This design was run with modified .lib files in place of the original ASAP7 PDK's. Gate delays, capacitances and power were changed (see the excerpt below), so these are not the results of the original ASAP7. The PDK's .lef, .gds and wire RC files are unchanged.

`src/rtl/exec_alu.sv`:
```
// exec_alu -- single-cycle RV32I integer/branch execution unit.
//
// Sits between the reservation station and the reorder buffer. Each cycle it
// may accept one decoded op whose operands are ready. One clock later it
// returns the result, the rob tag (the instruction pc) and the next pc.
// Loads and stores are handled elsewhere and never reach this unit.
//
// Ports
//   clk               in   clock, all state on the rising edge
//   rst               in   synchronous reset, active-low
//   is_empty_from_rs  in   1 = no op this cycle
//   op_from_rs        in   internal opcode (0 NOP .. 29 AND)
//   v1_from_rs        in   rs1 value
//   v2_from_rs        in   rs2 value
//   imm_from_rs       in   sign-extended immediate (LUI/AUIPC already <<12)
//   pc_from_rs        in   instruction pc, also the rob tag
//   is_finish_to_rob  out  result valid this cycle
//   data_to_rob       out  rd write value, or branch-taken flag
//   pc_to_rob         out  rob tag
//   jpc_to_rob        out  next pc of the instruction
//   is_illegal_to_rob out  finishing op had an unlisted opcode
//                          (only when ALU_ILLEGAL_FLAG_EN is defined)
//
// Build option: ALU_ILLEGAL_FLAG_EN adds is_illegal_to_rob. Without it,
// unlisted opcodes simply behave as NOP.
//
// The datapath assumes DATA_W == PC_W (RV32I: both 32).

module exec_alu #(
  parameter int DATA_W = 32,
  parameter int PC_W   = 32,
  parameter int OP_W   = 6
) (
  input  logic              clk,
  input  logic              rst,
  input  logic              is_empty_from_rs,
  input  logic [OP_W-1:0]   op_from_rs,
  input  logic [DATA_W-1:0] v1_from_rs,
  input  logic [DATA_W-1:0] v2_from_rs,
  input  logic [DATA_W-1:0] imm_from_rs,
  input  logic [PC_W-1:0]   pc_from_rs,
  output logic              is_finish_to_rob,
  output logic [DATA_W-1:0] data_to_rob,
  output logic [PC_W-1:0]   pc_to_rob,
  output logic [PC_W-1:0]   jpc_to_rob
`ifdef ALU_ILLEGAL_FLAG_EN
  ,
  output logic              is_illegal_to_rob
`endif
);

  localparam int SH_W = $clog2(DATA_W);

  localparam logic [OP_W-1:0] OP_NOP   = OP_W'(0);
  localparam logic [OP_W-1:0] OP_LUI   = OP_W'(1);
  localparam logic [OP_W-1:0] OP_AUIPC = OP_W'(2);
  localparam logic [OP_W-1:0] OP_JAL   = OP_W'(3);
  localparam logic [OP_W-1:0] OP_JALR  = OP_W'(4);
  localparam logic [OP_W-1:0] OP_BEQ   = OP_W'(5);
  localparam logic [OP_W-1:0] OP_BNE   = OP_W'(6);
  localparam logic [OP_W-1:0] OP_BLT   = OP_W'(7);
  localparam logic [OP_W-1:0] OP_BGE   = OP_W'(8);
  localparam logic [OP_W-1:0] OP_BLTU  = OP_W'(9);
  localparam logic [OP_W-1:0] OP_BGEU  = OP_W'(10);
  localparam logic [OP_W-1:0] OP_ADDI  = OP_W'(11);
  localparam logic [OP_W-1:0] OP_SLTI  = OP_W'(12);
  localparam logic [OP_W-1:0] OP_SLTIU = OP_W'(13);
  localparam logic [OP_W-1:0] OP_XORI  = OP_W'(14);
  localparam logic [OP_W-1:0] OP_ORI   = OP_W'(15);
  localparam logic [OP_W-1:0] OP_ANDI  = OP_W'(16);
  localparam logic [OP_W-1:0] OP_SLLI  = OP_W'(17);
  localparam logic [OP_W-1:0] OP_SRLI  = OP_W'(18);
  localparam logic [OP_W-1:0] OP_SRAI  = OP_W'(19);
  localparam logic [OP_W-1:0] OP_ADD   = OP_W'(20);
  localparam logic [OP_W-1:0] OP_SUB   = OP_W'(21);
  localparam logic [OP_W-1:0] OP_SLL   = OP_W'(22);
  localparam logic [OP_W-1:0] OP_SLT   = OP_W'(23);
  localparam logic [OP_W-1:0] OP_SLTU  = OP_W'(24);
  localparam logic [OP_W-1:0] OP_XOR   = OP_W'(25);
  localparam logic [OP_W-1:0] OP_SRL   = OP_W'(26);
  localparam logic [OP_W-1:0] OP_SRA   = OP_W'(27);
  localparam logic [OP_W-1:0] OP_OR    = OP_W'(28);
  localparam logic [OP_W-1:0] OP_AND   = OP_W'(29);

  logic [DATA_W-1:0] v1;
  logic [DATA_W-1:0] v2;
  logic [DATA_W-1:0] imm;
  logic [PC_W-1:0]   pc;
  logic [PC_W-1:0]   pc_plus4;
  logic [PC_W-1:0]   pc_plus_imm;
  logic [DATA_W-1:0] res_data;
  logic [PC_W-1:0]   res_jpc;
  logic              res_illegal;
  logic              taken;
  logic              eq;
  logic              lt_s;
  logic              lt_u;

  assign v1          = v1_from_rs;
  assign v2          = v2_from_rs;
  assign imm         = imm_from_rs;
  assign pc          = pc_from_rs;
  assign pc_plus4    = pc + PC_W'(4);
  assign pc_plus_imm = pc + PC_W'(imm);

  // Branch comparators are shared by the six branch opcodes.
  assign eq   = (v1 == v2);
  assign lt_s = ($signed(v1) < $signed(v2));
  assign lt_u = (v1 < v2);

  always_comb begin
    taken = 1'b0;
    unique case (op_from_rs)
      OP_BEQ:  taken = eq;
      OP_BNE:  taken = !eq;
      OP_BLT:  taken = lt_s;
      OP_BGE:  taken = !lt_s;
      OP_BLTU: taken = lt_u;
      OP_BGEU: taken = !lt_u;
      default: taken = 1'b0;
    endcase
  end

  always_comb begin
    res_data    = '0;
    res_jpc     = pc_plus4;
    res_illegal = 1'b0;
    case (op_from_rs)
      OP_NOP:   res_data = '0;
      OP_LUI:   res_data = imm;
      OP_AUIPC: res_data = DATA_W'(pc_plus_imm);
      OP_JAL: begin
        res_data = DATA_W'(pc_plus4);
        res_jpc  = pc_plus_imm;
      end
      OP_JALR: begin
        res_data = DATA_W'(pc_plus4);
        // Target LSB is forced to zero, as RV32I requires.
        res_jpc  = PC_W'(v1 + imm) & ~PC_W'(1);
      end
      OP_BEQ, OP_BNE, OP_BLT, OP_BGE, OP_BLTU, OP_BGEU: begin
        res_data = DATA_W'(taken);
        res_jpc  = taken ? pc_plus_imm : pc_plus4;
      end
      OP_ADDI:  res_data = v1 + imm;
      OP_SLTI:  res_data = DATA_W'($signed(v1) < $signed(imm));
      OP_SLTIU: res_data = DATA_W'(v1 < imm);
      OP_XORI:  res_data = v1 ^ imm;
      OP_ORI:   res_data = v1 | imm;
      OP_ANDI:  res_data = v1 & imm;
      OP_SLLI:  res_data = v1 << imm[SH_W-1:0];
      OP_SRLI:  res_data = v1 >> imm[SH_W-1:0];
      OP_SRAI:  res_data = DATA_W'($signed(v1) >>> imm[SH_W-1:0]);
      OP_ADD:   res_data = v1 + v2;
      OP_SUB:   res_data = v1 - v2;
      OP_SLL:   res_data = v1 << v2[SH_W-1:0];
      OP_SLT:   res_data = DATA_W'(lt_s);
      OP_SLTU:  res_data = DATA_W'(lt_u);
      OP_XOR:   res_data = v1 ^ v2;
      OP_SRL:   res_data = v1 >> v2[SH_W-1:0];
      OP_SRA:   res_data = DATA_W'($signed(v1) >>> v2[SH_W-1:0]);
      OP_OR:    res_data = v1 | v2;
      OP_AND:   res_data = v1 & v2;
      // Unlisted opcodes complete like a NOP so the rob never stalls.
      default:  res_illegal = 1'b1;
    endcase
  end

  // data/pc/jpc only load on a real op; on idle cycles they hold.
  always_ff @(posedge clk) begin
    if (!rst) begin
      is_finish_to_rob <= 1'b0;
      data_to_rob      <= '0;
      pc_to_rob        <= '0;
      jpc_to_rob       <= '0;
    end else if (!is_empty_from_rs) begin
      is_finish_to_rob <= 1'b1;
      data_to_rob      <= res_data;
      pc_to_rob        <= pc;
      jpc_to_rob       <= res_jpc;
    end else begin
      is_finish_to_rob <= 1'b0;
    end
  end

`ifdef ALU_ILLEGAL_FLAG_EN
  always_ff @(posedge clk) begin
    if (!rst) begin
      is_illegal_to_rob <= 1'b0;
    end else if (!is_empty_from_rs) begin
      is_illegal_to_rob <= res_illegal;
    end else begin
      is_illegal_to_rob <= 1'b0;
    end
  end
`else
  logic unused_illegal;
  assign unused_illegal = res_illegal;
`endif

endmodule

```
`config.mk`:
```
export PLATFORM = asap7
export DESIGN_NAME = exec_alu
export DESIGN_NICKNAME = d
export VERILOG_FILES = /design/src/rtl/exec_alu.sv
export SDC_FILE = /design/constraint.sdc
export NUM_CORES = 1
export LEC_CHECK = 0
export BC_NLDM_LIB_FILES = /design/modified/asap7sc7p5t_AO_RVT_FF_nldm_211120.lib /design/modified/asap7sc7p5t_INVBUF_RVT_FF_nldm_220122.lib /design/modified/asap7sc7p5t_OA_RVT_FF_nldm_211120.lib /design/modified/asap7sc7p5t_SIMPLE_RVT_FF_nldm_211120.lib /design/modified/asap7sc7p5t_SEQ_RVT_FF_nldm_220123.lib
export BUFFER_PORTS_ARGS = -buffer_cell BUFx2_ASAP7_75t_R
export CAP_MARGIN = 20
export CORE_MARGIN = 1
export CORE_UTILIZATION = 62
export CORNER = BC
export CTS_CLUSTER_DIAMETER = 5
export DETAILED_ROUTE_END_ITERATION = 12
export PLACE_DENSITY_LB_ADDON = 0.05
export SLEW_MARGIN = 0
export SYNTH_ARGS = -nofsm -noshare
export SYNTH_HDL_FRONTEND = slang
export SYNTH_SLANG_ARGS = --single-unit
```
`constraint.sdc`:
```
# times in ps, capacitances in fF
create_clock -name clk -period 410 [get_ports clk]
set_clock_uncertainty 5 [all_clocks]
set_input_delay 0 -clock clk [delete_from_list [all_inputs] [get_ports clk]]
set_output_delay 0 -clock clk [all_outputs]
set_load 1 [all_outputs]
```
`asap7_excerpts/config.mk`:
```
# Some lines of asap7/config.mk
# The design's config.mk overrides what is set with ?=.
export DONT_USE_CELLS          = *x1p*_ASAP7* *xp*_ASAP7*
export DONT_USE_CELLS          += SDF* ICG*
export IO_PLACER_H             ?= M4
export IO_PLACER_V             ?= M5
export PLACE_DENSITY ?= 0.60
export MIN_ROUTING_LAYER       ?= M2
export MIN_CLK_ROUTING_LAYER   ?= M4
export MAX_ROUTING_LAYER       ?= M7
```
`asap7_excerpts/tech.lef`:
```
# Some lines of asap7/lef/asap7_tech_1x_201209.lef
LAYER M1
  TYPE ROUTING ;
  DIRECTION VERTICAL ;
  PITCH 0.036 ;
  WIDTH 0.018 ;
END M1
LAYER M2
  TYPE ROUTING ;
  DIRECTION HORIZONTAL ;
  WIDTH 0.018 ;
  PITCH 0.045 0.036 ;
END M2
LAYER M3
  TYPE ROUTING ;
  DIRECTION VERTICAL ;
  PITCH 0.036 ;
  WIDTH 0.018 ;
END M3
LAYER M4
  TYPE ROUTING ;
  DIRECTION HORIZONTAL ;
  PITCH 0.048 ;
  WIDTH 0.024 ;
END M4
LAYER M5
  TYPE ROUTING ;
  DIRECTION VERTICAL ;
  PITCH 0.048 ;
  WIDTH 0.024 ;
END M5
LAYER M6
  TYPE ROUTING ;
  DIRECTION HORIZONTAL ;
  PITCH 0.064 ;
  WIDTH 0.032 ;
END M6
LAYER M7
  TYPE ROUTING ;
  DIRECTION VERTICAL ;
  PITCH 0.064 ;
  WIDTH 0.032 ;
  TYPE ROUTING ;
  DIRECTION VERTICAL ;
END M7
# Some lines of asap7/lef/asap7sc7p5t_28_R_1x_220121a.lef
SITE asap7sc7p5t
  CLASS CORE ;
  SIZE 0.054 BY 0.270 ;
END asap7sc7p5t
```
`asap7_excerpts/setRC.tcl`:
```
# Some lines of asap7/setRC.tcl
# kohm/um and fF/um, for estimates until the routed wires are extracted.
set_layer_rc -layer M2 -resistance 4.62311E-02 -capacitance 1.84542E-01
set_layer_rc -layer M3 -resistance 3.63251E-02 -capacitance 1.53955E-01
set_layer_rc -layer M4 -resistance 2.03083E-02 -capacitance 1.89434E-01
set_layer_rc -layer M5 -resistance 1.93005E-02 -capacitance 1.71593E-01
set_layer_rc -layer M6 -resistance 1.18619E-02 -capacitance 1.76146E-01
set_layer_rc -layer M7 -resistance 1.25311E-02 -capacitance 1.47030E-01
set_wire_rc -signal -resistance 3.23151E-02 -capacitance 1.73323E-01
set_wire_rc -clock -resistance 5.13971E-02 -capacitance 1.44549E-01
```
`asap7_excerpts/modified/cells.lib`:
```
/* Modified .lib (not the original ASAP7 values) */
/* Excerpt of the modified library that the flow read. It holds, for a selection of cell families,
   the type with the most instances after synthesis (run 1). Some cells of the worst setup path
   after synthesis (run 1) are included. Some of that path's arcs have their delay table, with only
   the index points near the path's slews and loads. Where several tables fit an arc's edges, the
   slowest sets its delay; tables that set no delay on this path are left out. The other tables are
   samples, cut to their first index points. All files have the units and conditions of the first.
   Other cells, attributes and tables are omitted. */
/* /design/modified/asap7sc7p5t_AO_RVT_FF_nldm_211120.lib (modified) */
library (asap7sc7p5t_AO_RVT_FF_nldm_211120) {
  delay_model : table_lookup;
  capacitive_load_unit (1,ff);
  leakage_power_unit : "1pW";
  time_unit : "1ps";
  voltage_unit : "1V";
  nom_voltage : 0.77;
  lu_table_template (delay_template_7x7_x1) {
    variable_1 : input_net_transition;
    variable_2 : total_output_net_capacitance;
  }
  power_lut_template (power_template_7x7_x1) {
    variable_1 : input_transition_time;
    variable_2 : total_output_net_capacitance;
  }
  cell (AO21x1_ASAP7_75t_R) {
    area : 0.08748;
    leakage_power () {
      value : 89.3965;
    }
    pin (Y) {
      direction : output;
      function : "(A1 * A2) + (B)";
      timing () {
        related_pin : "A2";
        timing_sense : positive_unate;
        timing_type : combinational;
        cell_rise (delay_template_7x7_x1) {
          index_1 ("5, 10, 20");
          index_2 ("2.88, 5.76");
          values ( \
            "11.424, 16.1188", \
            "12.2679, 16.9658", \
            "13.6431, 18.3088" \
          );
        }
      }
      internal_power () {
        related_pin : "B";
        when : "(!A1 * !A2)";
        rise_power (power_template_7x7_x1) {
          index_1 ("5, 10, 20");
          index_2 ("0.72, 1.44, 2.88");
          values ( \
            "0.0722465, 0.0756453, 0.0785929", \
            "0.0687776, 0.0715743, 0.0746251", \
            "0.0667464, 0.0692816, 0.0725035" \
          );
        }
      }
    }
    pin (A1) {
      direction : input;
      capacitance : 0.78121;
    }
    pin (A2) {
      direction : input;
      capacitance : 0.799058;
    }
    pin (B) {
      direction : input;
      capacitance : 0.799423;
    }
  }
}
/* /design/modified/asap7sc7p5t_INVBUF_RVT_FF_nldm_220122.lib (modified) */
library (asap7sc7p5t_INVBUF_RVT_FF_nldm_211120) {
  lu_table_template (delay_template_7x7_x1) {
    variable_1 : input_net_transition;
    variable_2 : total_output_net_capacitance;
  }
  cell (BUFx2_ASAP7_75t_R) {
    area : 0.0729;
    leakage_power () {
      value : 72.1922;
    }
    pin (Y) {
      direction : output;
      function : "A";
      timing () {
        related_pin : "A";
        timing_sense : positive_unate;
        timing_type : combinational;
        cell_fall (delay_template_7x7_x1) {
          index_1 ("5, 10");
          index_2 ("2.88, 5.76, 11.52");
          values ( \
            "15.7616, 19.6152, 26.6266", \
            "17.4176, 21.2416, 28.2509" \
          );
        }
      }
    }
    pin (A) {
      direction : input;
      capacitance : 0.703991;
    }
  }
  cell (INVx1_ASAP7_75t_R) {
    area : 0.04374;
    leakage_power () {
      value : 27.3976;
    }
    pin (Y) {
      direction : output;
      function : "!A";
      timing () {
        related_pin : "A";
        timing_sense : negative_unate;
        timing_type : combinational;
        cell_rise (delay_template_7x7_x1) {
          index_1 ("10, 20, 40, 80");
          index_2 ("2.88, 5.76, 11.52");
          values ( \
            "9.69291, 15.5446, 27.1575", \
            "12.3772, 18.232, 29.808", \
            "16.5093, 23.5686, 35.3281", \
            "22.223, 31.7265, 45.964" \
          );
        }
      }
    }
    pin (A) {
      direction : input;
      capacitance : 0.731576;
    }
  }
}
/* /design/modified/asap7sc7p5t_OA_RVT_FF_nldm_211120.lib (modified) */
library (asap7sc7p5t_OA_RVT_FF_nldm_211120) {
  lu_table_template (delay_template_7x7_x1) {
    variable_1 : input_net_transition;
    variable_2 : total_output_net_capacitance;
  }
  power_lut_template (power_template_7x7_x1) {
    variable_1 : input_transition_time;
    variable_2 : total_output_net_capacitance;
  }
  cell (OA211x2_ASAP7_75t_R) {
    area : 0.11664;
    leakage_power () {
      value : 150.522;
    }
    pin (Y) {
      direction : output;
      function : "(A1 * B * C) + (A2 * B * C)";
      internal_power () {
        related_pin : "C";
        when : "(!A1 * A2 * B)";
        rise_power (power_template_7x7_x1) {
          index_1 ("5, 10, 20");
          index_2 ("1.44, 2.88, 5.76");
          values ( \
            "0.198334, 0.203519, 0.211499", \
            "0.196495, 0.201504, 0.209553", \
            "0.194212, 0.198444, 0.200912" \
          );
        }
      }
    }
    pin (A1) {
      direction : input;
      capacitance : 0.514108;
    }
    pin (A2) {
      direction : input;
      capacitance : 0.541898;
    }
    pin (B) {
      direction : input;
      capacitance : 0.415166;
    }
    pin (C) {
      direction : input;
      capacitance : 0.424898;
    }
  }
  cell (OA21x2_ASAP7_75t_R) {
    area : 0.10206;
    pin (Y) {
      direction : output;
      function : "(A1 * B) + (A2 * B)";
      timing () {
        related_pin : "A1";
        timing_sense : positive_unate;
        timing_type : combinational;
        cell_fall (delay_template_7x7_x1) {
          index_1 ("5, 10, 20");
          index_2 ("1.44, 2.88");
          values ( \
            "10.5331, 12.0741", \
            "11.1945, 12.7324", \
            "12.5579, 14.091" \
          );
        }
      }
    }
    pin (A1) {
      direction : input;
      capacitance : 0.587439;
    }
    pin (A2) {
      direction : input;
      capacitance : 0.616065;
    }
    pin (B) {
      direction : input;
      capacitance : 0.604505;
    }
  }
}
/* /design/modified/asap7sc7p5t_SIMPLE_RVT_FF_nldm_211120.lib (modified) */
library (asap7sc7p5t_SIMPLE_RVT_FF_nldm_250407) {
  lu_table_template (delay_template_7x7) {
    variable_1 : input_net_transition;
    variable_2 : total_output_net_capacitance;
  }
  cell (AND2x2_ASAP7_75t_R) {
    area : 0.08748;
    cell_leakage_power : 132.515;
    leakage_power () {
      value : 132.515;
    }
    pin (Y) {
      direction : output;
      function : "(A * B)";
      timing () {
        related_pin : "B";
        timing_sense : positive_unate;
        timing_type : combinational;
        cell_rise (delay_template_7x7) {
          index_1 ("5, 10, 20, 40");
          index_2 ("1.44, 2.88");
          values ( \
            "11.06, 12.9686", \
            "12.1656, 14.066", \
            "14.1922, 16.0916", \
            "16.872, 18.8098" \
          );
        }
      }
    }
    pin (A) {
      direction : input;
      capacitance : 0.684288;
    }
    pin (B) {
      direction : input;
      capacitance : 0.698183;
    }
  }
  cell (MAJx2_ASAP7_75t_R) {
    area : 0.13122;
    cell_leakage_power : 108.554;
    leakage_power () {
      value : 108.554;
    }
    pin (Y) {
      direction : output;
      function : "(A * B) + (A * C) + (B * C)";
      timing () {
        related_pin : "C";
        timing_sense : positive_unate;
        timing_type : combinational;
        when : "(A * !B)";
        cell_rise (delay_template_7x7) {
          index_1 ("5, 10, 20");
          index_2 ("1.44, 2.88, 5.76");
          values ( \
            "12.1791, 14.0167, 17.1523", \
            "12.9564, 14.793, 17.9313", \
            "14.3219, 16.1611, 19.2978" \
          );
        }
      }
    }
    pin (A) {
      direction : input;
      capacitance : 0.864717;
    }
    pin (B) {
      direction : input;
      capacitance : 1.63842;
    }
    pin (C) {
      direction : input;
      capacitance : 1.41095;
    }
  }
  cell (NAND2x1_ASAP7_75t_R) {
    area : 0.08748;
    cell_leakage_power : 79.5949;
    leakage_power () {
      value : 79.5949;
    }
    pin (Y) {
      direction : output;
      function : "(!A) + (!B)";
      timing () {
        related_pin : "A";
        timing_sense : negative_unate;
        timing_type : combinational;
        cell_fall (delay_template_7x7) {
          index_1 ("10, 20");
          index_2 ("1.44, 2.88, 5.76");
          values ( \
            "6.96318, 9.4911, 14.4551", \
            "8.1194, 11.0048, 16.1614" \
          );
        }
      }
    }
    pin (A) {
      direction : input;
      capacitance : 1.29478;
    }
    pin (B) {
      direction : input;
      capacitance : 1.29666;
    }
  }
  cell (NOR2x1_ASAP7_75t_R) {
    area : 0.08748;
    cell_leakage_power : 35.3221;
    leakage_power () {
      value : 35.3221;
    }
    pin (Y) {
      direction : output;
      function : "(!A * !B)";
    }
    pin (A) {
      direction : input;
      capacitance : 1.06765;
    }
    pin (B) {
      direction : input;
      capacitance : 1.08211;
    }
  }
  cell (NOR2x2_ASAP7_75t_R) {
    area : 0.1458;
    pin (Y) {
      direction : output;
      function : "(!A * !B)";
      timing () {
        related_pin : "B";
        timing_sense : negative_unate;
        timing_type : combinational;
        cell_rise (delay_template_7x7) {
          index_1 ("5, 10, 20");
          index_2 ("1.44, 2.88, 5.76, 11.52");
          values ( \
            "5.78565, 7.66603, 11.2836, 18.3865", \
            "7.10633, 9.10053, 12.7339, 19.8604", \
            "8.79464, 11.4362, 15.713, 22.876" \
          );
        }
      }
    }
    pin (A) {
      direction : input;
      capacitance : 2.06614;
    }
    pin (B) {
      direction : input;
      capacitance : 2.18205;
    }
  }
  cell (OR2x2_ASAP7_75t_R) {
    area : 0.08748;
    cell_leakage_power : 164.47;
    leakage_power () {
      value : 164.47;
    }
    pin (Y) {
      direction : output;
      function : "(A) + (B)";
    }
    pin (A) {
      direction : input;
      capacitance : 0.533931;
    }
    pin (B) {
      direction : input;
      capacitance : 0.531999;
    }
  }
  cell (OR3x1_ASAP7_75t_R) {
    area : 0.08748;
    pin (Y) {
      direction : output;
      function : "(A) + (B) + (C)";
      timing () {
        related_pin : "C";
        timing_sense : positive_unate;
        timing_type : combinational;
        cell_rise (delay_template_7x7) {
          index_1 ("5, 10, 20");
          index_2 ("0.72, 1.44, 2.88, 5.76");
          values ( \
            "7.84685, 9.37238, 12.2068, 17.7098", \
            "8.93614, 10.4535, 13.2903, 18.7998", \
            "10.6123, 12.1509, 15.0035, 20.5285" \
          );
        }
      }
    }
    pin (A) {
      direction : input;
      capacitance : 0.607936;
    }
    pin (B) {
      direction : input;
      capacitance : 0.570264;
    }
    pin (C) {
      direction : input;
      capacitance : 0.601029;
    }
  }
  cell (XNOR2x2_ASAP7_75t_R) {
    area : 0.16038;
    cell_leakage_power : 191.413;
    leakage_power () {
      value : 191.413;
    }
    pin (Y) {
      direction : output;
      function : "(A * B) + (!A * !B)";
      timing () {
        related_pin : "A";
        timing_sense : non_unate;
        timing_type : combinational;
        cell_rise (delay_template_7x7) {
          index_1 ("5, 10");
          index_2 ("1.44, 2.88");
          values ( \
            "13.2706, 14.7217", \
            "14.01, 15.4646" \
          );
        }
      }
    }
    pin (A) {
      direction : input;
      capacitance : 0.930726;
    }
    pin (B) {
      direction : input;
      capacitance : 0.872332;
    }
  }
}
/* /design/modified/asap7sc7p5t_SEQ_RVT_FF_nldm_220123.lib (modified) */
library (asap7sc7p5t_SEQ_RVT_FF_nldm_220123) {
  lu_table_template (delay_template_7x7) {
    variable_1 : input_net_transition;
    variable_2 : total_output_net_capacitance;
  }
  power_lut_template (passive_power_template_7x1) {
    variable_1 : input_transition_time;
  }
  cell (DFFHQNx1_ASAP7_75t_R) {
    area : 0.2916;
    leakage_power () {
      value : 182.345;
    }
    pin (QN) {
      direction : output;
      function : "IQN";
      timing () {
        related_pin : "CLK";
        timing_sense : non_unate;
        timing_type : rising_edge;
        cell_rise (delay_template_7x7) {
          index_1 ("5, 10, 20");
          index_2 ("0.72, 1.44, 2.88");
          values ( \
            "34.43, 37.8279, 43.3836", \
            "36.0344, 39.3917, 44.9536", \
            "38.6495, 42.0495, 47.6041" \
          );
        }
      }
    }
    pin (CLK) {
      direction : input;
      capacitance : 0.589871;
      internal_power () {
        when : "(!D * !QN)";
        fall_power (passive_power_template_7x1) {
          index_1 ("5, 10");
          values ( \
            "0.686142, 0.680603" \
          );
        }
      }
    }
    pin (D) {
      direction : input;
      capacitance : 0.702125;
    }
    ff (IQN,IQNN) {
      clocked_on : "CLK";
      next_state : "!D";
    }
  }
}
```
# results with the modified .lib
After elaboration in Yosys (flattened, before gate mapping)
Cells that the tools add are included.
{"block": "classes", "addsub": 5, "order_cmp": 4, "n_eq_ne": 30, "shift": 6, "muxes": 5, "n_bitwise": 6, "n_reduce_logical": 5}
{"operator": "32-bit one-hot mux with 23 select lines", "count": 1}
{"operator": "32-bit < comparator", "count": 4}
{"operator": "32-bit adder", "count": 3}
{"operator": "32-bit one-hot mux with 3 select lines", "count": 1}
{"operator": "6-bit by 5-bit equality test with 1-bit output, second input constant", "count": 14}
{"operator": "32-bit bitwise AND", "count": 2}
{"operator": "32-bit bitwise OR", "count": 2}
{"operator": "32-bit by 5-bit << shifter with 32-bit output", "count": 2}
{"operator": "32-bit by 5-bit right shift with 32-bit output", "count": 2}
{"operator": "32-bit by 5-bit >>> shifter with 32-bit output", "count": 2}
{"operator": "32-bit bitwise XOR", "count": 2}
{"operator": "6-bit by 4-bit equality test with 1-bit output, second input constant", "count": 8}
{"operator": "32-bit by 3-bit adder with 32-bit output, second input constant", "count": 1}
{"operator": "32-bit equality test", "count": 1}
{"operator": "32-bit 2-to-1 mux", "count": 1}
{"operator": "32-bit subtractor", "count": 1}
{"operator": "6-bit by 3-bit equality test with 1-bit output, second input constant", "count": 4}
{"operator": "6-bit by 2-bit equality test with 1-bit output, second input constant", "count": 2}
{"operator": "6-bit by 1-bit equality test with 1-bit output, second input constant", "count": 1}
{"operator": "1-bit one-hot mux with 6 select lines", "count": 1}
{"operator": "6-bit OR reduction", "count": 1}
{"operator": "1-bit logical NOT", "count": 3}
{"operator": "2-bit OR reduction", "count": 1}
{"operator": "1-bit 2-to-1 mux", "count": 1}
{"block": "word_totals", "reg_bits": 97, "input_bits": 137, "out_inout_bits": 97, "wordCells": 65}

Depth between registers and ports, before layout
Gate-level depths: netlist (run 1).
{"block": "depth", "word_depth": 5, "ltp_mapped": 24, "mapped_depth_nobuf": 22}

Least setup slack after synthesis (run 1)
OpenSTA, ideal clock, no wires.
{"block": "synth_timing", "kind": "in2reg", "startpoint": "input port v2_from_rs[5]", "endpoint": "register jpc_to_rob[11]", "setup_time_ps": 15.2, "t_arrival_ps": 312.8, "t_required_ps": 389.8, "path_slack_ps": 77.0, "cell_stages": 24, "path_buffers": 3, "path_cell_list": "BUFx2 > INVx1 > AND2x2 > MAJx2 > AND2x2 > OA211x2 > OR3x1 > AO21x1 > NAND2x1 > NAND2x1 > AOI21x1 > OA21x2 > MAJx2 > FAx1 > NOR2x1 > AO32x1 > AO221x1 > AO221x2 > NOR2x2 > OR2x2 > BUFx6f > BUFx3 > AO21x1 > OA211x2"}
{"block": "synth_between", "elab_chain_cells": 5, "word_cells_on_any_way": 9, "cone_classes": "order compare: 2; eq/ne: 1; mux: 3; reduce/logical: 3"}
{"item": "start: declaration", "line": "39", "rtl": "input logic [DATA_W-1:0] v2_from_rs,"}
{"item": "32-bit < comparator, or another cell as far along", "line": "109", "rtl": "assign lt_u = (v1 < v2);"}
{"item": "1-bit logical NOT (on tied branches)", "line": "119, 115, 117"}
{"item": "1-bit one-hot mux with 6 select lines *", "line": "113", "rtl": "unique case (op_from_rs)"}
{"item": "32-bit 2-to-1 mux *", "line": "143", "rtl": "res_jpc = taken ? pc_plus_imm : pc_plus4;"}
{"item": "32-bit one-hot mux with 3 select lines *", "line": "128", "rtl": "case (op_from_rs)"}
{"item": "end signal: assignment", "line": "180", "rtl": "jpc_to_rob <= res_jpc;"}
{"item": "end: declaration", "line": "45", "rtl": "output logic [PC_W-1:0] jpc_to_rob"}
Every way passes the cells marked *; elsewhere a longest branch is shown, timed or not.
A chain may end at the register's enable or synchronous reset.

Worst setup path after layout (run 1)
{"block": "layout_timing", "startpoint": "input port v2_from_rs[10]", "endpoint": "register jpc_to_rob[27]"}
The elaborated chain is that of the path after synthesis.

The excerpt's cells in the synthesized netlist (run 1)
{"cell_type": "AO21x1", "count": 431, "area_um2": 37.704}
{"cell_type": "BUFx2", "count": 284, "area_um2": 20.704}
{"cell_type": "AND2x2", "count": 270, "area_um2": 23.620}
{"cell_type": "INVx1", "count": 218, "area_um2": 9.535}
{"cell_type": "OA211x2", "count": 216, "area_um2": 25.194}
{"cell_type": "OA21x2", "count": 184, "area_um2": 18.779}
{"cell_type": "XNOR2x2", "count": 136, "area_um2": 21.812}
{"cell_type": "OR2x2", "count": 122, "area_um2": 10.673}
{"cell_type": "OR3x1", "count": 120, "area_um2": 10.498}
{"cell_type": "MAJx2", "count": 109, "area_um2": 14.303}
{"cell_type": "DFFHQNx1", "count": 97, "area_um2": 28.285}
{"cell_type": "NAND2x1", "count": 71, "area_um2": 6.211}
{"cell_type": "NOR2x1", "count": 57, "area_um2": 4.986}
{"cell_type": "NOR2x2", "count": 2, "area_um2": 0.292}
{"cell_type": "other types (32)", "count": 811, "area_um2": 105.938}
{"cell_type": "all cells", "count": 3128, "area_um2": 338.533}

Slew, load and delay along the worst setup path after synthesis (run 1)
OpenSTA, ideal clock, no wires.
{"block": "synth_path_start", "kind": "in2reg", "input_arrival_ps": 0.0}
{"cell_type": "BUFx2", "pins": "A->Y", "edges": "fall->fall", "input_slew_ps": 0.0, "load_cap_fF": 7.51, "cell_delay_ps": 20.1, "out_arrival_ps": 20.1}
{"cell_type": "INVx1", "pins": "A->Y", "edges": "fall->rise", "input_slew_ps": 21.7, "load_cap_fF": 3.85, "cell_delay_ps": 14.7, "out_arrival_ps": 34.9}
{"cell_type": "AND2x2", "pins": "B->Y", "edges": "rise->rise", "input_slew_ps": 20.8, "load_cap_fF": 1.41, "cell_delay_ps": 14.3, "out_arrival_ps": 49.1}
{"cell_type": "MAJx2", "pins": "C->Y", "edges": "rise->rise", "input_slew_ps": 6.6, "load_cap_fF": 0.70, "cell_delay_ps": 11.5, "out_arrival_ps": 60.6}
{"cell_type": "AND2x2", "pins": "B->Y", "edges": "rise->rise", "input_slew_ps": 5.2, "load_cap_fF": 1.09, "cell_delay_ps": 10.6, "out_arrival_ps": 71.2}
{"cell_type": "OA211x2", "pins": "A1->Y", "edges": "rise->rise", "input_slew_ps": 5.7, "load_cap_fF": 1.73, "cell_delay_ps": 12.5, "out_arrival_ps": 83.7}
{"cell_type": "OR3x1", "pins": "C->Y", "edges": "rise->rise", "input_slew_ps": 6.9, "load_cap_fF": 1.73, "cell_delay_ps": 10.3, "out_arrival_ps": 94.1}
{"cell_type": "AO21x1", "pins": "A2->Y", "edges": "rise->rise", "input_slew_ps": 9.1, "load_cap_fF": 3.00, "cell_delay_ps": 12.3, "out_arrival_ps": 106.4}
{"cell_type": "NAND2x1", "pins": "A->Y", "edges": "rise->fall", "input_slew_ps": 12.6, "load_cap_fF": 2.82, "cell_delay_ps": 9.8, "out_arrival_ps": 116.1}
{"cell_type": "NAND2x1", "pins": "A->Y", "edges": "fall->rise", "input_slew_ps": 13.4, "load_cap_fF": 3.26, "cell_delay_ps": 14.9, "out_arrival_ps": 131.0}
{"cell_type": "AOI21x1", "pins": "A1->Y", "edges": "rise->fall", "input_slew_ps": 21.4, "load_cap_fF": 0.59, "cell_delay_ps": 5.7, "out_arrival_ps": 136.7}
{"cell_type": "OA21x2", "pins": "A1->Y", "edges": "fall->fall", "input_slew_ps": 6.7, "load_cap_fF": 1.41, "cell_delay_ps": 10.7, "out_arrival_ps": 147.5}
{"cell_type": "MAJx2", "pins": "C->Y", "edges": "fall->fall", "input_slew_ps": 5.0, "load_cap_fF": 2.16, "cell_delay_ps": 14.7, "out_arrival_ps": 162.2}
{"cell_type": "FAx1", "pins": "CI->CON", "edges": "fall->rise", "input_slew_ps": 7.6, "load_cap_fF": 2.85, "cell_delay_ps": 18.1, "out_arrival_ps": 180.3}
{"cell_type": "NOR2x1", "pins": "A->Y", "edges": "rise->fall", "input_slew_ps": 33.8, "load_cap_fF": 0.61, "cell_delay_ps": 11.9, "out_arrival_ps": 192.2}
{"cell_type": "AO32x1", "pins": "B1->Y", "edges": "fall->fall", "input_slew_ps": 12.6, "load_cap_fF": 0.62, "cell_delay_ps": 13.5, "out_arrival_ps": 205.7}
{"cell_type": "AO221x1", "pins": "A2->Y", "edges": "fall->fall", "input_slew_ps": 5.0, "load_cap_fF": 0.67, "cell_delay_ps": 12.8, "out_arrival_ps": 218.5}
{"cell_type": "AO221x2", "pins": "C->Y", "edges": "fall->fall", "input_slew_ps": 5.4, "load_cap_fF": 3.32, "cell_delay_ps": 17.9, "out_arrival_ps": 236.4}
{"cell_type": "NOR2x2", "pins": "B->Y", "edges": "fall->rise", "input_slew_ps": 9.3, "load_cap_fF": 4.07, "cell_delay_ps": 10.4, "out_arrival_ps": 246.8}
{"cell_type": "OR2x2", "pins": "A->Y", "edges": "rise->rise", "input_slew_ps": 16.3, "load_cap_fF": 1.63, "cell_delay_ps": 13.0, "out_arrival_ps": 259.7}
{"cell_type": "BUFx6f", "pins": "A->Y", "edges": "rise->rise", "input_slew_ps": 6.2, "load_cap_fF": 6.68, "cell_delay_ps": 13.9, "out_arrival_ps": 273.6}
{"cell_type": "BUFx3", "pins": "A->Y", "edges": "rise->rise", "input_slew_ps": 10.1, "load_cap_fF": 7.55, "cell_delay_ps": 19.6, "out_arrival_ps": 293.1}
{"cell_type": "AO21x1", "pins": "A1->Y", "edges": "rise->rise", "input_slew_ps": 18.4, "load_cap_fF": 0.42, "cell_delay_ps": 8.2, "out_arrival_ps": 301.3}
{"cell_type": "OA211x2", "pins": "C->Y", "edges": "rise->rise", "input_slew_ps": 3.9, "load_cap_fF": 0.70, "cell_delay_ps": 11.5, "out_arrival_ps": 312.8}
{"block": "synth_path_end", "t_arrival_ps": 312.8, "t_required_ps": 389.8, "path_slack_ps": 77.0}

# results with the modified .lib
==> flow_summary_export.csv, run 1 <==
group,metric,value,unit
layout,drive_gt1_share,51.8,%
logic_synthesis,yosysMostFrequentCell,"AO21x1",
clock_network,cts_sinks,97,
clock_network,cts_buffers,9,
logic_synthesis,yosys.area_share.simple,24.9,%
sta,whs,0.839,ps
floorplanning,core,542,um2
logic_synthesis,yosysTopAreaCell,"AO21x1",
logic_synthesis,synth-async-reset-ratio,0,%
placed_design,numPortBuffers,233,
placed_design,place.gp.congestion,0.739,
status,status,"finished clean",
routing,viasPerCell,10.1,
routing,num_vias,34817,
worst_setup_path,timing.rr.start,"pc_to_rob[7]",
grt,grt_pass1_vias,28569,
worst_setup_path,r2r_end,"pc_to_rob[7]",
logic_synthesis,synth_compound_area_share,39.8,%
power,p_comb_share,66.1,%
sta,min_period,348,ps
sta,grt_setup_unrepaired,"no",
logic_synthesis,ys_seq_area_share,8.36,%
grt,grt_use_total,21.9,%
grt,grt_max_degree,94,
routing,drtAntennaViolNets,0,
floorplanning,dieHeight,25.4,um
placed_design,dpl_cell_area,344,um2
worst_setup_path,cpLargestDelayFamily,"compound AO/OA/AOI/OAI gates",
logic_synthesis,synth_flop_cell,"DFFHQNx1",
flow_run,maxCapViolCount,0,
layout,antenna_cells,0,
clock_network,root_buffer,"BUFx8",
power,p_sw,970,uW
clock_network,clock_latency,53,ps
routing,firstDrtPassIters,5,
floorplanning,initial_core_util,62.5,%
worst_setup_path,r2r_setup_slack,313,ps
floorplanning,dieArea,643,um2
power,pwr-share-seq,19.5,%
layout,final_nets,3421,
routing,wl_m3,5670,um
worst_setup_path,path_buf_inv,3,
logic_synthesis,synth_cell_type_count,46,
power,pwr-share-clk,14.4,%
worst_hold_path,hold_class,"input pin to register",
routing,routed_wl,12300,um
worst_setup_path,cp_max_fo,26,
clock_network,clk_pin_slew_worst_paths,20,ps
sta,slew_viol_final,0,
sta,post-route-period-util,85.0,%
routing,routedWlPerCell,3.56,um
logic_synthesis,yosysWarningCount,1,
worst_setup_path,cp_cell_sequence,"BUFx2 -> BUFx2 -> XNOR2x2 -> AND3x1 -> INVx1 -> AOI211x1 -> OA211x2 -> OR3x1 -> AO21x1 -> NAND2x1 -> NAND2x1 -> AOI21x1 -> OA21x2 -> MAJx2 -> FAx1 -> NOR2x1 -> AO32x1 -> AO221x1 -> AO221x2 -> NOR2x2 -> OR2x2 -> AO221x1 -> AO21x1 -> OA211x2",
floorplanning,fp-row-count,86,
worst_hold_path,hold_path_end,"jpc_to_rob[4]",
sta,max_freq,2.87,GHz
logic_synthesis,synth_comb_area_leader,"compound AO/OA/AOI/OAI gates",
sta,setup-tns-final,0,ps
routing,wl_m2,3530,um
power,internal_power,916,uW
placed_design,dp_hpwl,9370,um
power,switching_share,51.4,%
worst_hold_path,hold_path_depth,6,
floorplanning,io-pin-count,234,
worst_setup_path,cp-start-kind,"input pin",
clock_network,cts_tree,"built",
logic_synthesis,syn_inst,3128,
logic_synthesis,synth_top_area_share,11.1,%
logic_synthesis,synthAdderAreaFrac,4.53,%
power,p_per_area,5260,nW/um2
grt,grt.overflow.total,0,
sta,hold_viol,0,
grt,grt_pass1_wl,17300,um
worst_hold_path,min_from,"pc_from_rs[2]",
layout,fin_area,359,um2
worst_setup_path,crit_path_top_delay_cell,"OR2x2",
worst_setup_path,startpoint,"v2_from_rs[10]",
sta,setup_violations,0,
power,vdd_drop_max,2.43,mV
logic_synthesis,synthTopCellsByCount,"AO21x1, BUFx2, AND2x2",
logic_synthesis,synth_area_leaders,"AO21x1, DFFHQNx1, OA211x2",
routing,m4WireLength,2340,um
worst_setup_path,worstSetupEndpointType,"register",
logic_synthesis,ys_seq_elements,97,
routing,drt_iter0_drc,1143,
routing,drc,0,
logic_synthesis,syn_area,339,um2
worst_setup_path,setup.worst_path.class,"input pin to register",
layout,areaGrowthSynthToFinish,5.95,%
floorplanning,dieWidth,25.4,um
worst_setup_path,crit_arrival,387,ps
logic_synthesis,synth_area_per_cell,0.108,um2
worst_setup_path,cp_slowest_stage_delay,33,ps
clock_network,cts_buffer_depth,2,
logic_synthesis,synth_nets,3270,
clock_network,htree_levels,3,
power,p_leak,308,nW
logic_synthesis,synth-xor-area-share,12.7,%
sta,max_slew.worst_pin.slew,269,ps
worst_setup_path,cp.required,448,ps
worst_setup_path,reg2reg_depth,5,
sta,slew_headroom,16.0,%
==> registers in the layout, summed over array words and instances, names as in the netlist <==
register          flops
data_to_rob          32
is_finish_to_rob      1
jpc_to_rob           32
pc_to_rob            32
==> through the flow <==
stage,utilization [%],total power [mW],setup WS (ps),std cells
floorplan,-,1.36,77.0,3128
global placement,63.2,1.55,34.7,3277
detailed placement,63.5,1.57,26.0,3287
CTS,66.1,1.85,78.9,3445
global route,66.2,1.92,60.8,3456
finish,66.2,1.89,61.6,3456
==> final cells by class <==
cell class                      instances  area [um2]
Clock buffer                            9        1.57
Multi-Input combinational cell       2506         278
Inverter                              218        9.54
Fill cell                            3103         183
Timing Repair Buffer                  447        34.7
Sequential cell                        97        28.3
Clock inverter                          7        1.91
Tap cell                              172        5.02
==> worst reg2reg max path, delay by kind of cell, from the launching register on <==
kind / cells / stage delay [ps]
DFF: 1 / 37
and+or+nand+nor: 2 / 22
buffers and inverters: 2 / 20
AOI/OAI and AO/OA: 1 / 7
==> layout by cell type (no fill, tap or decap), types with 97 or more instances in the layout <==
master    Yosys  layout
XNOR2x2     136     136
AND3x1      189     189
OR2x2       122     122
OR3x1       120     120
OA211x2     216     216
AND2x2      270     270
INVx1       218     218
MAJx2       109     109
AO221x1     158     158
DFFHQNx1     97      97
OA21x2      184     184
BUFx2       284     386
AO21x1      431     431
XOR2x2      133     133
==> power groups by stage <==
stage	Combinational [mW]	Clock [mW]	Sequential (mW)
after floorplan	0.977	0	0.379
after global placement	1.17	0	0.380
final	1.25	0.271	0.368
after CTS	1.21	0.270	0.368
after global routing	1.27	0.280	0.369
after detailed placement	1.18	0	0.380
==> kinds of logic after synthesis <==
logic type      after synthesis
compound gates             1191
buf+inv                     525
flops                        97
simple gates                932
fa+ha+maj                   114
xor+xnor                    269
==> what timing repair did <==
action                                 CTS  global route
hold buffers                           142            11
endpoints found under the hold margin   86            11
gates resized for setup                  0             0
setup buffers                            0             0
==> metal layers <==
layer / track usage, % / vias up / share of wire [%]
M6: 0.195 / 10 / 0.32
M5: 7.67 / 42 / 5.8
M1: - / 11720 / -
M7: 0.383 / - / 0.20
M2: 46.2 / 18109 / 29
M3: 42.8 / 4301 / 46
M4: 9.75 / 635 / 19
==> worst max-delay path by stage <==
stage	end	slack [ps]	cells after the start
after floorplan	jpc_to_rob[11]	77	24
after global placement	jpc_to_rob[27]	35	23
after detailed placement	jpc_to_rob[27]	26	23
after CTS	jpc_to_rob[27]	79	23
after global routing	jpc_to_rob[27]	61	24
final	jpc_to_rob[27]	62	24
Power figures use the tool's default switching activity.
==> run 2: changes to the inputs <==
Settings changed: CORE_UTILIZATION 62 to 56.
Clock period 410 ps to 285 ps, I/O delays scaled along.
# results with the modified .lib
==> flow_summary_export.csv, run 2 (same netlist as run 1, synthesis figures left out) <==
group,metric,value,unit
routing,routedWlPerCell,3.53,um
power,p_total,2.76,mW
power,internal_power,1.34,mW
power,pwr-share-seq,19.2,%
layout,areaGrowthSynthToFinish,10.7,%
layout,largest_registers,"data_to_rob x32, jpc_to_rob x32, pc_to_rob x32",
worst_setup_path,crit_arrival,326,ps
worst_setup_path,worstSetupEndpointType,"register",
worst_setup_path,path_buf_inv,5,
layout,utilization,62.9,%
layout,antenna_cells,0,
clock_network,htree_levels,3,
clock_network,cts_tree,"built",
flow_run,maxCapViolCount,0,
power,p_leak,320,nW
sta,grt_setup_unrepaired,"no",
clock_network,cts_buffer_depth,2,
layout,final_common_cell,"AO21x1",
floorplanning,dieArea,707,um2
placed_design,dp_slack,-52.0,ps
sta,slew_viol_final,0,
worst_setup_path,cp-start-kind,"input pin",
floorplanning,fp-row-count,90,
layout,final_cell_mix,"AO21x1, BUFx2, AND2x2",
clock_network,cts_setup_buffers,0,
power,p_sw,1.41,mW
power,p_per_area,7350,nW/um2
grt,grt_pass1_wl,17900,um
worst_setup_path,crit_cells,24,
grt,grt_use_total,20.8,%
grt,grt_pass1_vias,29081,
worst_setup_path,cp.required,328,ps
worst_setup_path,reg2reg_depth,6,
floorplanning,initial_core_util,56.8,%
routing,viasPerCell,9.62,
clock_network,clock_latency,50,ps
floorplanning,core,596,um2
floorplanning,dieWidth,26.6,um
routing,drtAntennaViolNets,0,
worst_setup_path,cp_slowest_stage_delay,26,ps
sta,setup_violations,0,
clock_network,clk_pin_slew_worst_paths,19,ps
power,vdd_drop_max,3.33,mV
sta,slew_headroom,55.5,%
routing,drc,0,
worst_hold_path,hold_class,"input pin to register",
layout,final_nets,3594,
placed_design,numPortBuffers,233,
routing,firstDrtPassIters,5,
placed_design,place.gp.congestion,0.717,
clock_network,cts_buffers,9,
power,pwr-share-clk,13.5,%
layout,drive_gt1_share,54.5,%
clock_network,root_buffer,"BUFx8",
worst_setup_path,cp_cell_sequence,"BUFx2 -> BUFx2 -> XNOR2x2 -> INVx1 -> NOR2x2 -> AND5x1 -> AND3x1 -> NAND2x2 -> NAND2x2 -> AOI21x1 -> OA21x2 -> MAJx2 -> FAx1 -> BUFx3 -> OAI22x1 -> AO32x1 -> AO21x1 -> OR4x1 -> AO221x1 -> AO221x1 -> AO221x1 -> OR3x1 -> OA21x2 -> BUFx2",
worst_setup_path,cp_max_fo,3,
worst_setup_path,cpLargestDelayFamily,"simple AND/OR/NAND/NOR gates",
layout,fill_cells,3435,
placed_design,dp_hpwl,10200,um
floorplanning,io-pin-count,234,
sta,max_freq,3.53,GHz
floorplanning,dieHeight,26.6,um
worst_hold_path,hold_path_depth,6,
power,p_comb_share,67.3,%
worst_setup_path,setup.worst_path.class,"input pin to register",
clock_network,cts_sinks,97,
worst_setup_path,crit_path_top_delay_cell,"FAx1",
grt,grt_max_degree,60,
sta,min_period,284,ps
sta,fin_ws,1.44,ps
sta,post-route-period-util,99.5,%
power,switching_share,51.2,%
sta,max_slew.worst_pin.slew,142,ps
routing,routed_wl,12800,um
grt,grt.overflow.total,0,
sta,hold_viol,0,
routing,drt_iter0_drc,1146,
status,status,"finished clean",
routing,num_vias,34985,
==> run 2: worst min-delay path, stage by stage <==
cell     delay [ps]
BUFx2            16
XOR2x2           14
BUFx3            16
NAND2x1           6
AND3x1            8
OA21x2           10
==> run 2: power groups by stage <==
| stage | Sequential (mW) | Clock [mW] | Combinational [mW] |
|---|---|---|---|
| CTS | 0.530 | 0.372 | 1.81 |
| finish | 0.530 | 0.372 | 1.85 |
| global placement | 0.547 | 0 | 1.77 |
| global route | 0.531 | 0.386 | 1.90 |
| floorplan | 0.546 | 0 | 1.41 |
| detailed placement | 0.547 | 0 | 1.78 |
==> run 2: final cells by class <==
class	instances	area, um2	area share [%]
well taps	180	5.25	1.40
clock buffers	9	1.57	0.420
repair buffers	620	50.5	13.5
multi-input cells	2506	278	74.1
clock inverters	7	1.65	0.440
flip-flops and latches	97	28.3	7.55
inverters	218	9.62	2.57
==> run 2: metal layers <==
layer / up-vias / global-route usage (%) / routed length, um
M1: 12065 / - / -
M2: 18475 / 44.6 / 3900
M3: 3884 / 41.2 / 5940
M4: 545 / 7.57 / 2180
M5: 14 / 7.80 / 785
M6: 2 / 0.0707 / 9
M7: - / 0.103 / 7
==> run 2: final timing paths <==
path	from	end	slack [ps]
worst max register to register	pc_to_rob[7]	pc_to_rob[7]	175
worst max-delay path	v1_from_rs[20]	data_to_rob[0]	1
worst min-delay path	v1_from_rs[19]	data_to_rob[19]	0.6
worst min register to register	jpc_to_rob[10]	jpc_to_rob[10]	35
==> run 2: what timing repair did <==
item / 4_1_cts / 5_1_grt
hold buffers: 125 / 0
resized for setup: 0 / 3
endpoints found under the hold margin: 85 / 0
endpoints found under the setup margin: 0 / 10
==> run 2: metrics by stage <==
step	std cells	instance area, um2	hold slack, ps	setup TNS (ps)
after floorplan	3128	340	-1.73	-472
after global placement	3494	362	22.3	-1245
after detailed placement	3495	362	22.6	-1357
after CTS	3636	375	0.0962	0
after global routing	3637	375	0.792	0
final	3637	375	0.640	0
==> run 3: changes to the inputs <==
Settings changed: MAX_ROUTING_LAYER set to M5.
# results with the modified .lib
==> flow_summary_export.csv, run 3 (same netlist as run 1, synthesis figures left out) <==
group,metric,value,unit
floorplanning,initial_core_util,56.8,%
flow_run,maxCapViolCount,0,
clock_network,cts_buffer_depth,2,
clock_network,cts_buffers,9,
worst_hold_path,hold_class,"input pin to register",
placed_design,place.gp.congestion,0.834,
sta,setup_violations,2,
worst_setup_path,path_buf_inv,2,
placed_design,numPortBuffers,233,
sta,max_freq,3.49,GHz
clock_network,htree_levels,3,
sta,max_slew.worst_pin.slew,144,ps
routing,drt_iter0_drc,1313,
worst_setup_path,r2r_setup_slack,188,ps
layout,final_cell_mix,"AO21x1, BUFx2, AND2x2",
worst_setup_path,cp_slowest_stage_delay,30,ps
power,p_leak,320,nW
sta,hold_viol,1,
worst_setup_path,worstSetupEndpointType,"register",
status,status,"finished, violations left",
floorplanning,core,596,um2
layout,largest_registers,"data_to_rob x32, jpc_to_rob x32, pc_to_rob x32",
sta,whs,-0.183,ps
power,p_per_area,7380,nW/um2
status,violations,"hold timing, setup timing",
grt,grt_pass1_vias,28921,
sta,slew_headroom,55.0,%
placed_design,place_inst,3489,
layout,seq_area,28.3,um2
worst_setup_path,crit_path_top_delay_cell,"FAx1",
clock_network,cts_sinks,97,
worst_setup_path,crit_arrival,330,ps
worst_setup_path,cp_cell_sequence,"BUFx3 -> XNOR2x2 -> OAI21x1 -> AO221x2 -> AOI211x1 -> OA211x2 -> OR3x1 -> AO21x2 -> NAND2x2 -> NAND2x2 -> AOI21x1 -> OA21x2 -> MAJx2 -> FAx1 -> NOR2x1 -> AO32x1 -> AO221x1 -> AO221x2 -> OR2x2 -> BUFx6f -> AO21x1 -> AO221x1 -> OA211x2",
routing,drtAntennaViolNets,0,
power,vdd_drop_max,3.18,mV
worst_setup_path,cp-start-kind,"input pin",
layout,final_cell_count_no_fill,3630,
layout,final_nets,3587,
layout,drive_gt1_share,54.4,%
clock_network,clk_pin_slew_worst_paths,24,ps
routing,routedWlPerCell,3.54,um
layout,areaGrowthSynthToFinish,10.5,%
layout,multi_input_area,278,um2
routing,viasPerCell,9.69,
clock_network,root_buffer,"BUFx8",
sta,grt_setup_unrepaired,"no",
clock_network,clock_latency,51,ps
layout,fill_cells,3466,
grt,grt.overflow.total,0,
sta,slew_viol_final,0,
clock_network,cts_setup_buffers,0,
floorplanning,dieArea,707,um2
routing,routed_wl,12800,um
layout,final_common_cell,"AO21x1",
sta,post-route-period-util,100,%
floorplanning,fp-row-count,90,
routing,drc,0,
placed_design,dpl_cell_area,362,um2
floorplanning,dieWidth,26.6,um
floorplanning,io-pin-count,234,
worst_setup_path,cp.required,329,ps
grt,grt_use_total,27.1,%
routing,firstDrtPassIters,5,
layout,fin_area,374,um2
clock_network,cts_tree,"built",
sta,min_period,286,ps
layout,antenna_cells,0,
grt,grt_max_degree,60,
grt,grt_pass1_wl,18100,um
worst_setup_path,setup.worst_path.class,"input pin to register",
worst_setup_path,cp_max_fo,21,
routing,num_vias,35185,
floorplanning,dieHeight,26.6,um
worst_setup_path,cpLargestDelayFamily,"compound AO/OA/AOI/OAI gates",
placed_design,dp_hpwl,10300,um
sta,fin_ws,-1.16,ps
-- run 3: cell types whose count changed in the layout (fill, tap and decap cells not counted), sizes merged --
cell / previous run / this run
BUF: 629 / 622
-- run 3: final cells by class --
cell class	instances	share of cell area, %
clock inverter	7	0.440
inverter	218	2.58
tap	180	1.40
multi-input combinational	2506	74.3
clock buffer	9	0.421
sequential	97	7.56
timing repair buffer	613	13.3
-- run 3: timing repair --
action | CTS | global route
endpoints found under the hold margin | 85 | 0
hold buffers | 126 | 0
endpoints found under the setup margin | 0 | 15
resized for setup | 0 | 5
-- run 3: final timing paths --
path                                startpoint             end  depth (start not counted)
worst max register to register  data_to_rob[0]  data_to_rob[0]                          4
worst min register to register  jpc_to_rob[10]  jpc_to_rob[10]                          2
worst max-delay path             v1_from_rs[3]  jpc_to_rob[28]                         23
worst min-delay path            pc_from_rs[26]   pc_to_rob[26]                          5
-- run 3: worst reg2reg max path, delay by kind of cell, from the launching register on --
kind	cells	stage delay, ps
DFF	1	38
buffers and inverters	2	26
AOI/OAI and AO/OA	2	24
-- run 3: metal layers --
layer  vias up  global-route usage (%)  routed length [um]
M5           0                    4.63                 503
M6           0                       -                   0
M7           -                       -                   0
M1       12051                       -                   -
M3        3960                    43.5                6230
M2       18687                    46.8                4080
M4         487                    5.64                2030
-- run 3: stage by stage --
stage	hold WS [ps]	util, %	setup slack, ps	power [mW]	TNS [ps]
final	-0.183	62.8	-1.16	2.76	-1.47
after global routing	0.373	62.8	0.336	2.81	0
after CTS	0.0355	62.8	6.09	2.72	0
after detailed placement	22.4	60.7	-52.8	2.33	-1405
after global placement	22.2	60.7	-49.6	2.31	-1304
after floorplan	-1.73	-	-22.5	1.96	-472
-- run 3: power breakdown --
group,switching [mW],total [mW],internal [mW]
clock network,0.274,0.375,0.101
logic,1.13,1.86,0.723
registers,0.0111,0.529,0.518
total,1.42,2.76,1.34
